===== src/rtl/cr16_control_fsm.sv =====
// cr16_control_fsm
// Multi-cycle controller for the CR16 datapath. It fetches one 16-bit
// instruction at a time over a req/valid handshake and decodes the register,
// immediate and Bcond subset. During one execute cycle it drives the
// datapath's write-enable, register-select, immediate, opcode and enable
// inputs. Conditional branches are resolved against the datapath's
// registered flags.
//
// Ports
//   I_CLK, I_RESET          clock (rising edge), asynchronous active-high reset
//   I_RUN                   1 = keep fetching; 0 = stop after current instruction
//   O_FETCH_REQ, O_PC       instruction request (held until I_FETCH_VALID) and
//                           word address
//   I_FETCH_VALID, I_INSTR  instruction return
//   I_STATUS_FLAGS          {N,Z,F,L,C} from the datapath
//   O_ENABLE                ALU / flag-register enable
//   O_REG_WRITE_ENABLE      one-hot register write enable
//   O_REG_A_SELECT          Rsrc select
//   O_REG_B_SELECT          Rdest select
//   O_IMMEDIATE_SELECT      immediate drives the ALU A input
//   O_IMMEDIATE             extended immediate
//   O_OPCODE                ALU opcode
//   O_HALTED                parked on an illegal instruction
module cr16_control_fsm #(
    parameter logic [15:0] RESET_PC        = 16'h0000,
    parameter bit          HALT_ON_ILLEGAL = 1'b1
) (
    input  logic        I_CLK,
    input  logic        I_RESET,
    input  logic        I_RUN,
    output logic        O_FETCH_REQ,
    output logic [15:0] O_PC,
    input  logic        I_FETCH_VALID,
    input  logic [15:0] I_INSTR,
    input  logic [4:0]  I_STATUS_FLAGS,
    output logic        O_ENABLE,
    output logic [15:0] O_REG_WRITE_ENABLE,
    output logic [3:0]  O_REG_A_SELECT,
    output logic [3:0]  O_REG_B_SELECT,
    output logic        O_IMMEDIATE_SELECT,
    output logic [15:0] O_IMMEDIATE,
    output logic [3:0]  O_OPCODE,
    output logic        O_HALTED
);

    typedef enum logic [2:0] {
        S_IDLE,
        S_FETCH,
        S_DECODE,
        S_EXECUTE,
        S_HALT
    } state_t;

    localparam logic [3:0] OP_CMP = 4'hB;
    localparam logic [3:0] OP_BCOND = 4'hC;

    state_t      state;
    logic [15:0] instr_q;
    logic        branch_q;
    logic [3:0]  cond_q;
    logic [15:0] disp_q;

    logic [3:0]  op, rdest, ext, rsrc;
    logic [7:0]  imm8;
    logic [15:0] imm_sext, imm_zext;

    assign op       = instr_q[15:12];
    assign rdest    = instr_q[11:8];
    assign ext      = instr_q[7:4];
    assign rsrc     = instr_q[3:0];
    assign imm8     = instr_q[7:0];
    assign imm_sext = {{8{imm8[7]}}, imm8};
    assign imm_zext = {8'h00, imm8};

    // F and L are not consumed by any supported branch condition.
    logic unused_flags;
    assign unused_flags = ^I_STATUS_FLAGS[2:1];

    function automatic logic is_alu_code(input logic [3:0] code);
        case (code)
            4'h1, 4'h2, 4'h3, 4'h5, 4'h9, 4'hB, 4'hD: is_alu_code = 1'b1;
            default:                                  is_alu_code = 1'b0;
        endcase
    endfunction

    function automatic logic is_cond_code(input logic [3:0] code);
        case (code)
            4'h0, 4'h1, 4'h2, 4'h3, 4'h6, 4'hE: is_cond_code = 1'b1;
            default:                            is_cond_code = 1'b0;
        endcase
    endfunction

    logic        dec_legal, dec_alu, dec_branch, dec_isel;
    logic [3:0]  dec_opcode, dec_a, dec_b;
    logic [15:0] dec_imm, dec_we;

    // Decode of the latched instruction. Everything defaults to zero, so an
    // illegal encoding falls out as a NOP: no enable, no write, no branch.
    // Arithmetic immediates (ADD/SUB/CMP/MOV) are sign-extended and logical
    // ones zero-extended. CMP only updates flags and never writes a register.
    always_comb begin
        dec_legal  = 1'b0;
        dec_alu    = 1'b0;
        dec_branch = 1'b0;
        dec_isel   = 1'b0;
        dec_opcode = 4'h0;
        dec_a      = 4'h0;
        dec_b      = 4'h0;
        dec_imm    = 16'h0000;
        dec_we     = 16'h0000;
        if (op == 4'h0 && is_alu_code(ext)) begin
            dec_legal  = 1'b1;
            dec_alu    = 1'b1;
            dec_opcode = ext;
            dec_a      = rsrc;
            dec_b      = rdest;
            dec_we     = (ext == OP_CMP) ? 16'h0000 : (16'h0001 << rdest);
        end else if (op != 4'h0 && is_alu_code(op)) begin
            dec_legal  = 1'b1;
            dec_alu    = 1'b1;
            dec_isel   = 1'b1;
            dec_opcode = op;
            dec_b      = rdest;
            dec_imm    = (op == 4'h1 || op == 4'h2 || op == 4'h3) ? imm_zext : imm_sext;
            dec_we     = (op == OP_CMP) ? 16'h0000 : (16'h0001 << rdest);
        end else if (op == OP_BCOND && is_cond_code(rdest)) begin
            dec_legal  = 1'b1;
            dec_branch = 1'b1;
        end
    end

    logic taken;

    // Branch resolution against the live flags during the execute cycle.
    // Flags are {N,Z,F,L,C}; GT in this subset tests N.
    always_comb begin
        taken = 1'b0;
        case (cond_q)
            4'h0:    taken = I_STATUS_FLAGS[3];
            4'h1:    taken = ~I_STATUS_FLAGS[3];
            4'h2:    taken = I_STATUS_FLAGS[0];
            4'h3:    taken = ~I_STATUS_FLAGS[0];
            4'h6:    taken = I_STATUS_FLAGS[4];
            4'hE:    taken = 1'b1;
            default: taken = 1'b0;
        endcase
    end

    // Main controller. Every output is a register. Datapath controls are
    // loaded on the decode edge and cleared on the execute edge, so they are
    // non-zero only during the single execute cycle. The PC advances on the
    // execute edge, wrapping naturally at 16 bits.
    always_ff @(posedge I_CLK or posedge I_RESET) begin
        if (I_RESET) begin
            state              <= S_IDLE;
            O_PC               <= RESET_PC;
            O_FETCH_REQ        <= 1'b0;
            O_ENABLE           <= 1'b0;
            O_REG_WRITE_ENABLE <= 16'h0000;
            O_REG_A_SELECT     <= 4'h0;
            O_REG_B_SELECT     <= 4'h0;
            O_IMMEDIATE_SELECT <= 1'b0;
            O_IMMEDIATE        <= 16'h0000;
            O_OPCODE           <= 4'h0;
            O_HALTED           <= 1'b0;
            instr_q            <= 16'h0000;
            branch_q           <= 1'b0;
            cond_q             <= 4'h0;
            disp_q             <= 16'h0000;
        end else begin
            case (state)
                S_IDLE: begin
                    if (I_RUN) begin
                        state       <= S_FETCH;
                        O_FETCH_REQ <= 1'b1;
                    end
                end
                S_FETCH: begin
                    if (I_FETCH_VALID) begin
                        instr_q     <= I_INSTR;
                        O_FETCH_REQ <= 1'b0;
                        state       <= S_DECODE;
                    end
                end
                S_DECODE: begin
                    if (!dec_legal && HALT_ON_ILLEGAL) begin
                        state    <= S_HALT;
                        O_HALTED <= 1'b1;
                    end else begin
                        state              <= S_EXECUTE;
                        O_ENABLE           <= dec_alu;
                        O_REG_WRITE_ENABLE <= dec_we;
                        O_REG_A_SELECT     <= dec_a;
                        O_REG_B_SELECT     <= dec_b;
                        O_IMMEDIATE_SELECT <= dec_isel;
                        O_IMMEDIATE        <= dec_imm;
                        O_OPCODE           <= dec_opcode;
                        branch_q           <= dec_branch;
                        cond_q             <= rdest;
                        disp_q             <= imm_sext;
                    end
                end
                S_EXECUTE: begin
                    O_ENABLE           <= 1'b0;
                    O_REG_WRITE_ENABLE <= 16'h0000;
                    O_REG_A_SELECT     <= 4'h0;
                    O_REG_B_SELECT     <= 4'h0;
                    O_IMMEDIATE_SELECT <= 1'b0;
                    O_IMMEDIATE        <= 16'h0000;
                    O_OPCODE           <= 4'h0;
                    branch_q           <= 1'b0;
                    O_PC               <= (branch_q && taken) ? O_PC + disp_q : O_PC + 16'd1;
                    if (I_RUN) begin
                        state       <= S_FETCH;
                        O_FETCH_REQ <= 1'b1;
                    end else begin
                        state <= S_IDLE;
                    end
                end
                S_HALT: begin
                    O_HALTED <= 1'b1;
                end
                default: begin
                    state <= S_IDLE;
                end
            endcase
        end
    end

endmodule

===== config.mk =====
export PLATFORM = ihp-sg13g2
export DESIGN_NAME = cr16_control_fsm
export DESIGN_NICKNAME = d
export VERILOG_FILES = /design/src/rtl/cr16_control_fsm.sv
export SDC_FILE = /design/constraint.sdc
export NUM_CORES = 1
export LEC_CHECK = 0
export BUFFER_PORTS_ARGS = -buffer_cell sg13g2_buf_2
export CORE_MARGIN = 24
export CORE_UTILIZATION = 30
export CTS_CLUSTER_SIZE = 4
export DETAILED_ROUTE_END_ITERATION = 16
export MAX_ROUTING_LAYER = Metal4
export SKIP_LAST_GASP = 1
export SYNTH_ARGS = -nofsm -noshare
export SYNTH_HDL_FRONTEND = slang
export SYNTH_SLANG_ARGS = --single-unit

===== constraint.sdc =====
create_clock -name I_CLK -period 2.2 [get_ports I_CLK]
set_clock_uncertainty 0.1 [all_clocks]
set_input_delay 0.44 -clock I_CLK [delete_from_list [all_inputs] [get_ports I_CLK]]
set_output_delay 0.44 -clock I_CLK [all_outputs]
set_load 0.02 [all_outputs]

==> results of run 1 <==
-- through the flow --
step,setup TNS [ns],power (mW)
final,0,6.57
after global routing,-0.000245,6.91
after CTS,0,6.62
after detailed placement,-0.477,5.01
after global placement,-0.255,4.95
after floorplan,0,4.40
-- how the worst max path moves through the flow --
stage | from | end | slack (ns)
after detailed placement | I_STATUS_FLAGS[0] | O_PC[12] | -0.07
after floorplan | I_STATUS_FLAGS[3] | O_PC[8] | 0.009
after CTS | cond_q[1] | O_PC[12] | 0.13
after global placement | I_STATUS_FLAGS[3] | O_PC[12] | -0.05
final | cond_q[1] | O_PC[10] | 0.16
after global routing | instr_q[9] | O_REG_WRITE_ENABLE[0] | -0.0002
-- registers in the layout (all words and copies together) (netlist names), 3 cells and up --
| register | flops |
|---|---|
| O_PC | 16 |
| disp_q | 8 |
| O_REG_A_SELECT | 4 |
| O_OPCODE | 4 |
| O_REG_WRITE_ENABLE | 16 |
| O_REG_B_SELECT | 4 |
| instr_q | 16 |
| cond_q | 4 |
| O_IMMEDIATE | 9 |
| state | 3 |
-- layout by cell type (no fill, tap or decap), types with 2 or more instances in the layout --
master,n
sg13g2_dfrbpq_1,89
sg13g2_a21o_1,6
sg13g2_xnor2_1,11
sg13g2_buf_16,16
sg13g2_a21oi_2,3
sg13g2_nor3_1,14
sg13g2_nor4_1,2
sg13g2_inv_1,29
sg13g2_and2_1,11
sg13g2_buf_1,67
sg13g2_o21ai_1,51
sg13g2_or2_1,6
sg13g2_buf_2,92
sg13g2_nor2_1,30
sg13g2_xor2_1,6
sg13g2_nand3_1,31
sg13g2_nand4_1,3
sg13g2_mux2_1,25
sg13g2_nor2b_1,8
sg13g2_nand2b_1,8
sg13g2_nor2_2,2
sg13g2_nand3b_1,4
sg13g2_a221oi_1,7
sg13g2_and3_1,6
sg13g2_a22oi_1,12
sg13g2_a21oi_1,38
sg13g2_nand2_1,63
-- cell families after synthesis --
family                    count (synthesis)  share of synthesized area
and+or+nand+nor                         193                      0.196
AOI/OAI and AO/OA                       118                      0.139
DFF                                      89                      0.518
buffers and inverters                    74                     0.0644
muxes                                    25                     0.0539
xor gates and xnor gates                 17                     0.0293
-- area by class of cell --
class | count | area [um2] | share of cell area
sequential | 89 | 4360 | 0.430
multi-input combinational | 353 | 3530 | 0.348
timing repair buffer | 160 | 1340 | 0.132
clock buffer | 17 | 749 | 0.0739
inverter | 23 | 127 | 0.0125
clock inverter | 7 | 38.1 | 0.00376
-- report_power, final --
group	internal (mW)	switching [mW]
clock	1.10	0.507
sequential	2.92	0.333
combinational	0.711	1.01
total	4.73	1.85
-- critical path, cell delays in order, from the launching register on --
cell and delay [ns]:
sg13g2_dfrbpq_1 0.22, sg13g2_mux2_1 0.20, sg13g2_xor2_1 0.11, sg13g2_a21o_1 0.19, sg13g2_a221oi_1 0.17, sg13g2_a221oi_1 0.15, sg13g2_buf_2 0.12, sg13g2_a21o_1 0.12
sg13g2_or2_1 0.15, sg13g2_nor2_2 0.11, sg13g2_mux2_1 0.19, sg13g2_xor2_1 0.09
-- per-layer routing --
| metal | track usage | wire, um |
|---|---|---|
| Metal3 | 0.0855 | 8070 |
| Metal2 | 0.133 | 9850 |
| Metal4 | 0 | 247 |
| Metal5 | - | 0 |
-- what timing repair did --
item,CTS,global route
hold buffers,0,0
setup buffers,0,2
hold endpoints to repair,0,0
resized for setup,0,3
setup endpoints to repair,0,10
==> results by stage, run 1 <==
Run status:
- The flow ran to the end, but the final reports show violations.
- The final reports fail on max-fanout violations.

Final layout:
- The relative area change from synthesis to final layout is 20.4%.
- Of the cells placed in the final design, the portion with a size suffix greater than 1 is 0.185.
- The number of fill cells is 1764.
- The total number of nets in the final design is 669.
- The post-route standard cell area excluding fillers is 10100 um2.
- At the end of the flow the core is filled with cells to 0.372.
- The number of antenna diodes in the final layout is 0.
- Once layout is complete, the cells apart from fillers number 649.

Timing:
- The tightest hold path in the finished design has a slack of 0.183 ns.
- Of the available clock period, the critical path in the final layout requires 0.928.
- The measured slew at the worst slew-check pin is 0.321 ns.
- After layout, the worst setup slack is 0.158 ns.
- The number of endpoints with negative hold slack in the final report came to 0.
- The number of pins with negative max-slew slack in the final report is 0.
- Setup violations remaining at the end of the flow were counted as 0.
- For the finished layout, the period the worst path requires is 2.04 ns.
- Derived from the worst setup path, the maximum achievable clock frequency is 0.490 GHz.
- In this run the tightest slew margin relative to its limit is 0.872.
- The number of max-fanout violations in the final report came to 1.

Detailed routing:
- The detailed router finished its first iteration with 199 violations.
- The detailed-route DRC error count is 0.
- Once detail routing completed, the nets flagged for antenna violations numbered 0.
- Detailed routing inserted a total of 3929 vias.
- Using the TritonRoute via totals, the vias-per-cell ratio works out to 6.05.
- The total wire length is 18200 um.
- The first detailed-routing pass took 4 iterations.
- Dividing the detail-routed wire length by the instance count gives 28.0 um.

Yosys:
- The commonest cells after synthesis are sg13g2_dfrbpq_1, sg13g2_nand2_1, sg13g2_o21ai_1.
- For this run, the number of Yosys warnings is 1.
- The average instance area after synthesis is 16.3 um2.
- The post-synthesis instance total is 516.
- Among all cell types in the netlist, the one instantiated most often is sg13g2_dfrbpq_1.
- After synthesis, the cell types taking the most area are sg13g2_dfrbpq_1, sg13g2_o21ai_1, sg13g2_nand2_1.
- In the synthesized netlist the dominant register cell turns out to be sg13g2_dfrbpq_1.
- The share of synthesized area in the top cell type comes to 0.518.
- Of all cell types, the one taking the most synthesized area is sg13g2_dfrbpq_1.
- The synthesized netlist occupies a cell area of 8420 um2.
- The synthesized net count is 541.
- The count of distinct cell types in the synthesized netlist is 32.
- The post-synthesis register bit count is 89.
- Of the synthesized area, sequential elements account for 0.518.

Critical path:
- By startpoint and endpoint, the worst setup path is classified as reg -> reg.
- At the worst endpoint, the arrival time is 2.12 ns.
- In this run the critical register-to-register path is captured at O_PC[10].
- The startpoint class of the critical path is a flop.
- The reg2reg setup slack is 0.16 ns.
- Measured in cells, the most critical reg-to-reg path has a length of 11.
- The type of element capturing the critical path is a flop.
- Of all nets on the critical path, the largest fanout is 7.
- The worst register-to-register path begins at cond_q[1].
- The required time at the endpoint of the critical path is 2.28 ns.

Hold path:
- Counting instances, the worst hold path has a depth of 2.
- The destination of the worst hold path is O_REG_WRITE_ENABLE[11].
- The hold path startpoint is O_REG_WRITE_ENABLE[11].
- The type of the worst min-delay path is reg -> reg.

Clock network:
- The longest clock path from root to sink contains 2 buffers.
- The clock latency of the later-clocked register in the worst-skew pair is 0.29 ns.
- For this design, the sink count on the clock tree is 89.
- The total number of H-tree levels is 4.
- The clock-pin slew of the registers on the worst-case setup and hold paths is 0.03 ns.
- The number of clock buffers added by TritonCTS is 17.
- The cell chosen for the clock root is sg13g2_buf_8.
- The CTS tree is built.

Die:
- The chip width is 216 um.
- During I/O placement, the number of pins put on the boundary was 89.
- The total die area is 46500 um2.
- For this floorplan the total number of well-tap instances is 0.
- The area of the core is 27200 um2.
- In this run the vertical extent of the chip is 216 um.
- The effective utilization at floorplan is 0.309.
- In this run the core area contains 43 standard-cell rows.

Placed design:
- The number of placed instances, taps included, is 623.
- Once detailed placement completed, the half-perimeter wirelength came to 14700 um.
- The count of buffers added on input and output ports is 86.
- Once placement finished, the instance area stood at 9320 um2.
- At the end of routability-driven placement, the weighted congestion stood at 0.645.
- Before CTS, the worst setup slack after placement is -0.0711 ns.

Global route:
- The remaining global-route overflow is 0.
- The pin count of the biggest net entering global routing is 17.
- The first-pass GRT wire length is 27900 um.
- The via count of the first global-routing pass is 4067.
- For this run, the total global-route usage over all layers was measured as 0.0738.
- The initial antenna violation count was 0.

Power and ir drop:
- Dividing total power by cell area gives a power density of 648 nW/um2.
- The worst-case IR drop observed on VDD is 7750 uV.
- In this run the static leakage power is 1120 nW.

Run:
- The count of max-cap constraint violations is 0.
No activity file was read; power rests on OpenSTA's default activity.
==> run 2, diff against run 1 <==
--- a/config.mk
+++ b/config.mk
@@ -5,13 +5,14 @@
 export SDC_FILE = /design/constraint.sdc
 export NUM_CORES = 1
 export LEC_CHECK = 0
-export BUFFER_PORTS_ARGS = -buffer_cell sg13g2_buf_2
+export BUFFER_PORTS_ARGS = -buffer_cell sg13g2_buf_4
 export CORE_MARGIN = 24
 export CORE_UTILIZATION = 30
 export CTS_CLUSTER_SIZE = 4
 export DETAILED_ROUTE_END_ITERATION = 16
 export MAX_ROUTING_LAYER = Metal4
 export SKIP_LAST_GASP = 1
+export SLEW_MARGIN = 0
 export SYNTH_ARGS = -nofsm -noshare
 export SYNTH_HDL_FRONTEND = slang
 export SYNTH_SLANG_ARGS = --single-unit
==> constraint.sdc (replaced) <==
create_clock -name I_CLK -period 2.2 [get_ports I_CLK]
set_clock_uncertainty 0.1 [all_clocks]
set_input_delay 0.44 -clock I_CLK [delete_from_list [all_inputs] [get_ports I_CLK]]
set_output_delay 0.44 -clock I_CLK [all_outputs]
set_load 0.005 [all_outputs]
==> results by stage, run 2 (same netlist as run 1, synthesis figures left out) <==
Critical path:
- The slowest stage of the critical path is the sg13g2_a221oi_1 cell.
- At the worst endpoint, the required time is 2.27 ns.
- In this run the critical register-to-register path is captured at O_PC[6].
- The type of element capturing the critical path is a flop.
- STA classifies the critical path startpoint as a flop.
- The critical setup path kind is reg -> reg.
- The worst-path maximum fanout is 5.
- The largest stage delay on the critical path is 0.32 ns.
- The arrival time reported for the critical path endpoint is 2.06 ns.
- The reg2reg setup slack is 0.20 ns.
- The worst flop-to-flop path startpoint is cond_q[1].
- The worst register-to-register path has a depth of 12.
- The signal on the critical path passes through mux2_1 -> xor2_1 -> buf_1 -> nand3_1 -> and2_1 -> a221oi_1 -> o21ai_1 -> buf_1 -> a22oi_1 -> a221oi_1 -> o21ai_1 -> xnor2_1.

Placed design:
- The global placer's final weighted congestion is 0.635.
- Prior to clock tree synthesis, the placed netlist has a worst setup slack of -0.101 ns.
- Detailed placement ended at an HPWL of 14300 um.
- The area after detailed placement is 9800 um2.
- The total of buffers placed on input and output ports is 86.

Timing:
- Setup violations remaining at the end of the flow were counted as 0.
- Setup repair after global routing left no endpoint under its margin.
- The number of pins with negative max-slew slack in the final report is 0.
- Static timing analysis puts the maximum clock frequency at 0.501 GHz.
- The worst path meets setup with 0.204 ns of slack.
- The number of max-fanout violations in the final report was 1.
- Measured against its own limit, the worst slew margin works out to 0.821.
- The measured slew at the worst slew-check pin is 0.448 ns.
- The final worst-path cycle share is 0.907.
- The clock period minus final worst setup slack is 2.00 ns.
- The number of endpoints with negative hold slack in the final report is 0.

Clock network:
- In this run, CTS created clock tree buffers numbering 17.
- The number of sinks handled by clock tree synthesis is 89.
- The number of buffers between clock root and the deepest sink is 2.
- TritonCTS built the clock tree.
- At the later pin of the worst-skew pair, clock insertion delay measures 0.29 ns.
- The clock-pin slew of the registers on the worst-case setup and hold paths is 0.03 ns.
- The tree is rooted in a sg13g2_buf_8.
- The hold buffer count at CTS is 0.
- The total number of H-tree levels is 4.

Run:
- Across the run, the number of max-cap violations was 0.

Detailed routing:
- The pre-antenna-repair detailed-routing pass consisted of 4 iterations.
- The final antenna-violating net count is 0.
- The wire length per cell after detailed routing is 27.5 um.
- For this block, the via count after detailed routing is 4010.
- The Metal4 wire length is 429 um.
- The average vias per placed instance is 6.21.
- The detailed router finished its first iteration with 154 violations.
- For this block, the routed nets add up to 17800 um of wire.
- The detailed-route DRC error count is 0.
- The wire length the detailed router placed on Metal2 is 9510 um.
- The wire length on Metal3 is 7860 um.

Final layout:
- The total number of nets in the final design is 666.
- In the final layout, the share of cells above drive strength 1 is 0.192.
- In the layout the commonest cells are sg13g2_dfrbpq_1, sg13g2_buf_4, sg13g2_nand2_1.
- The repair_antennas step left the layout with diodes totalling 0.
- Counting the fill cells in the layout gives 1696.
- Leaving out fill and tap cells, the most frequent cell in the layout is sg13g2_dfrbpq_1.
- The relative area change from synthesis to final layout is 26.0%.
- The post-route standard cell area excluding fillers is 10600 um2.
- In the final layout, the registers with the most flip-flops are O_PC: 16 flops, O_REG_WRITE_ENABLE: 16 flops, instr_q: 16 flops.

Global route:
- The first-pass GRT wire length is 28100 um.
- The initial antenna violation count is 0.
- Global routing finished with a remaining overflow of 0.
- The pin count of the biggest net entering global routing is 17.
- Across every metal layer, demand over resource in global routing totals 0.0737.
- The via count of the first global-routing pass came to 4189.

Hold path:
- The destination of the worst hold path is O_PC[15].
- The type of the worst min-delay path is reg -> reg.
- The hold path depth is 1.
- The startpoint identified for the worst hold timing path is O_PC[15].

Power and ir drop:
- In this run the power density over the cells is 622 nW/um2.
- For this design the static power due to leakage is 1110 nW.
- The worst-case IR drop observed on VDD is 7450 uV.

Run status:
- The checks that failed: max-fanout violations.
- The run finished, with violations left.

Die:
- Measured along the y axis, the die boundary spans 216 um.
- The die is 216 um wide.
- The total die area is 46500 um2.
- The area of the core is 27200 um2.
- The row count is 43.
- For this configuration, the core starts out at a cell density of 0.309.
- The total I/O pin count is 89.
- The tap cell instance count is 0.
-- run 2: cell count changes in the layout (fill, tap and decap cells not counted), sizes merged --
| cell | previous run | this run |
|---|---|---|
| buf | 177 | 174 |
-- run 2: final cells by class --
type / instances / area [um2] / area share
Clock buffer: 17 / 749 / 0.0706
Inverter: 23 / 127 / 0.0120
Multi-Input combinational cell: 353 / 3520 / 0.332
Sequential cell: 89 / 4360 / 0.411
Clock inverter: 7 / 38.1 / 0.00359
Timing Repair Buffer: 157 / 1810 / 0.171
-- run 2: metal layers --
| layer | GRT usage | share of wire | vias to the layer above |
|---|---|---|---|
| Metal4 | 0.000674 | 0.024 | 0 |
| Metal3 | 0.0854 | 0.44 | 87 |
| Metal2 | 0.132 | 0.53 | 1840 |
| Metal1 | - | - | 2083 |
| Metal5 | - | 0 | - |
-- run 2: what timing repair did --
item                                   in CTS  in global routing
setup buffers                               0                  3
setup endpoints to repair                   0                 11
gates resized for setup                     0                  2
endpoints found under the hold margin       0                  0
-- run 2: through the flow --
| stage | cells | power, mW | setup TNS [ns] | util | hold WS (ns) |
|---|---|---|---|---|---|
| after CTS | 643 | 6.63 | 0 | 0.389 | 0.190 |
| final | 646 | 6.60 | 0 | 0.390 | 0.186 |
| after detailed placement | 619 | 5.01 | -0.701 | 0.360 | 0.181 |
| after global placement | 619 | 4.95 | -0.464 | 0.360 | 0.176 |
| after global routing | 646 | 6.95 | 0 | 0.390 | 0.187 |
| after floorplan | 516 | 4.25 | 0 | - | 0.168 |
-- run 2: where the power goes --
part           total, mW  internal [mW]  switching (mW)
Combinational       1.72          0.864           0.853
Sequential          3.27           2.92           0.349
Clock               1.61           1.10           0.512
-- run 2: worst max-delay path by stage --
stage	from	cells after the start	endpoint	slack [ns]
2_1_floorplan	I_STATUS_FLAGS[3]	13	O_PC[8]	0.01
3_3_place_gp	I_STATUS_FLAGS[3]	12	O_PC[12]	-0.07
3_5_place_dp	I_STATUS_FLAGS[3]	13	O_PC[4]	-0.10
4_1_cts	cond_q[1]	12	O_PC[4]	0.12
5_1_grt	disp_q[0]	11	O_PC[6]	0.007
6_report	cond_q[1]	12	O_PC[6]	0.20
-- run 2: critical path, delay by kind of cell (launching register included) --
kind                   cells  cell delay, ns
buffers and inverters      2            0.22
multiplexers               1            0.18
XOR/XNOR                   2            0.20
AND/OR/NAND/NOR            2            0.20
flip-flops                 1            0.20
AO/OA/AOI/OAI              5            0.79
==> run 3, diff against run 2 <==
--- a/config.mk
+++ b/config.mk
@@ -11,6 +11,7 @@
 export CTS_CLUSTER_SIZE = 4
 export DETAILED_ROUTE_END_ITERATION = 16
 export MAX_ROUTING_LAYER = Metal4
+export RECOVER_POWER = 100
 export SKIP_LAST_GASP = 1
 export SLEW_MARGIN = 0
 export SYNTH_ARGS = -nofsm -noshare
==> results by stage, run 3 (same netlist as run 1, synthesis figures left out) <==
Detailed routing:
- The routed design uses 351 um of Metal4 wire.
- The average vias per placed instance is 6.19.
- After detailed routing, the average wire length per cell comes to 27.7 um.
- The detailed router placed 4001 vias in this run.
- The final antenna-violating net count is 0.
- The detailed-route DRC error count is 0.
- The detailed router put a total of 9640 um of wire on Metal2.
- For this run, the detailed router's first-pass iteration total came to 4.
- In this run, the number of DRC markers left after iteration 0 of detailed routing was 163.
- The wire length on Metal3 is 7920 um.
- The total wire length is 17900 um.

Placed design:
- The total of buffers placed on input and output ports is 86.
- The global placer's final weighted congestion is 0.635.
- The cell total after placement is 619.
- The HPWL after detailed placement is 14300 um.
- Timing analysis after detailed placement gives a worst setup slack of -0.101 ns.
- The area after detailed placement is 9800 um2.

Die:
- The die span in y is 216 um.
- The total I/O pin count is 89.
- The row count is 43.
- The chip width is 216 um.
- The total die area is 46500 um2.
- The area of the core is 27200 um2.
- The initial utilization of the core area, before any placement, comes to 0.309.
- The tap cell instance count is 0.

Timing:
- The final worst-path cycle share is 0.919.
- The number of endpoints with negative hold slack in the final report is 0.
- The number of pins with negative max-slew slack in the final report is 0.
- At the pin with the least slew margin, the transition time is 0.451 ns.
- Setup repair after global routing left no endpoint under its margin.
- Setup violations remaining at the end of the flow were counted as 0.
- The number of max-fanout violations in the final report came to 1.
- The accumulated negative setup slack is 0 ns.
- The worst hold-check slack is 0.177 ns.
- The clock period could shrink to 2.02 ns.
- The relative max-transition margin is 0.820.
- Static timing analysis puts the maximum clock frequency at 0.495 GHz.
- Setup slack on the critical path of the routed design comes to 0.178 ns.

Critical path:
- The critical path is of the reg -> reg type.
- The required time at the endpoint of the critical path is 2.28 ns.
- The critical path goes through mux2_1 -> xor2_1 -> a21o_1 -> buf_2 -> a221oi_1 -> a221oi_1 -> o21ai_1 -> a21oi_1 -> nor4_1 -> a22oi_1 -> xnor2_1.
- The cell family contributing the most delay on the critical path is compound AO/OA/AOI/OAI gates.
- The slowest stage of the critical path is the sg13g2_nor4_1 cell.
- The type of element capturing the critical path is a flop.
- The startpoint class of the critical path is a flop.
- The arrival time reported for the critical path endpoint is 2.10 ns.
- On the worst path, the slowest cell contributes a delay of 0.23 ns.
- Across all register-to-register paths, the minimum setup slack is 0.18 ns.
- The most numerous cell type found on the critical path is sg13g2_a221oi_1.
- The worst path buffer plus inverter count is 1.
- Of all nets on the critical path, the largest fanout is 6.

Global route:
- For this run, global-route usage on Metal2 was measured as 0.132.
- The first global-routing pass estimated 28100 um of wire.
- The global-route track usage on Metal3 is 0.0854.
- Entering global routing, the biggest net connects 17 pins.
- The most used routing layer is Metal2.
- For this run, global-route usage on Metal4 was measured as 0.000674.
- The remaining global-route overflow is 0.
- The via count of the first global-routing pass is 4189.
- The initial antenna violation count is 0.
- In the global route stage, overall resource usage came out at 0.0737.

Clock network:
- The total number of H-tree levels is 4.
- The number of hold buffers added after CTS was 0.
- In this run, CTS created clock tree buffers numbering 17.
- The clock-pin slew of the registers on the worst-case setup and hold paths is 0.03 ns.
- The number of buffers between clock root and the deepest sink is 2.
- The later pin in the worst-skew pair is clocked with a latency of 0.29 ns.
- The CTS tree is built.
- CTS saw 89 sinks.
- The cell chosen for the clock root is sg13g2_buf_8.

Power and ir drop:
- Power spread over the standard cell area amounts to 617 nW/um2.
- The largest vdd supply drop is 7450 uV.
- Summing internal, switching and leakage power gives 6.49 mW.
- In this run the static leakage power is 1110 nW.

Final layout:
- The largest registers in the layout are O_PC: 16 flops, O_REG_WRITE_ENABLE: 16 flops, instr_q: 16 flops.
- In the layout the commonest cells are sg13g2_dfrbpq_1, sg13g2_buf_1, sg13g2_nand2_1.
- The repair_antennas step left the layout with diodes totalling 0.
- The total number of nets in the final design is 666.
- Excluding fillers, the count of instances in the completed layout stands at 646.
- For this run, the share of the core covered by cells in the final layout is 0.386.
- Of the cells placed in the final design, the portion with a size suffix greater than 1 is 0.0743.
- The most common library cell in the layout ignoring fill and taps is sg13g2_dfrbpq_1.
- From synthesis to final layout, the design area changed by 24.9%.
- The post-route standard cell area excluding fillers is 10500 um2.

Run status:
- The final reports fail on max-fanout violations.
- The flow ran to the end, but the final reports show violations.

Hold path:
- In this run the worst hold path is classified as reg -> reg.

Run:
- The tool flagged a number of max-cap violations equal to 0.
[run 3: cell count changes in the layout (fill, tap and decap cells not counted)]
cell                  delta
sg13g2_buf_8             -1
sg13g2_a21o_1            +1
sg13g2_a21oi_1           +1
sg13g2_inv_2             -1
sg13g2_buf_4            -65
sg13g2_inv_1             +1
sg13g2_a21oi_2           -1
sg13g2_buf_2             -7
sg13g2_buf_1            +15
sg13g2_dlygate4sd2_1    +58
sg13g2_a21o_2            -1
[run 3: routing by layer]
metal,part of all wire,up-vias
Metal5,0,-
Metal4,0.020,0
Metal1,-,2081
Metal2,0.54,1848
Metal3,0.44,72
[run 3: area by class of cell]
cell class                 instances  area [um2]
inverter                          23         125
multi-input combinational        353        3510
clock inverter                     7        38.1
timing repair buffer             157        1730
clock buffer                      17         749
sequential                        89        4360
fill                            1706       16700
[run 3: final timing paths]
path | depth (start not counted) | to | start
worst max-delay path | 11 | O_PC[12] | cond_q[1]
worst min-delay path | 1 | O_PC[15] | O_PC[15]
worst max register to register | 11 | O_PC[12] | cond_q[1]
worst min register to register | 1 | O_PC[15] | O_PC[15]
max in group asynchronous | 5 | instr_q[3] | I_RESET
min in group asynchronous | 2 | instr_q[13] | I_RESET
[run 3: power breakdown]
part	internal, mW	switching [mW]	total [mW]
clock	1.10	0.516	1.61
sequential	2.92	0.329	3.25
combinational	0.778	0.849	1.63
total	4.80	1.69	6.49
[run 3: what timing repair did]
action | in CTS | in global routing
setup buffers | 0 | 3
gates resized for setup | 0 | 2
endpoints found under the setup margin | 0 | 11
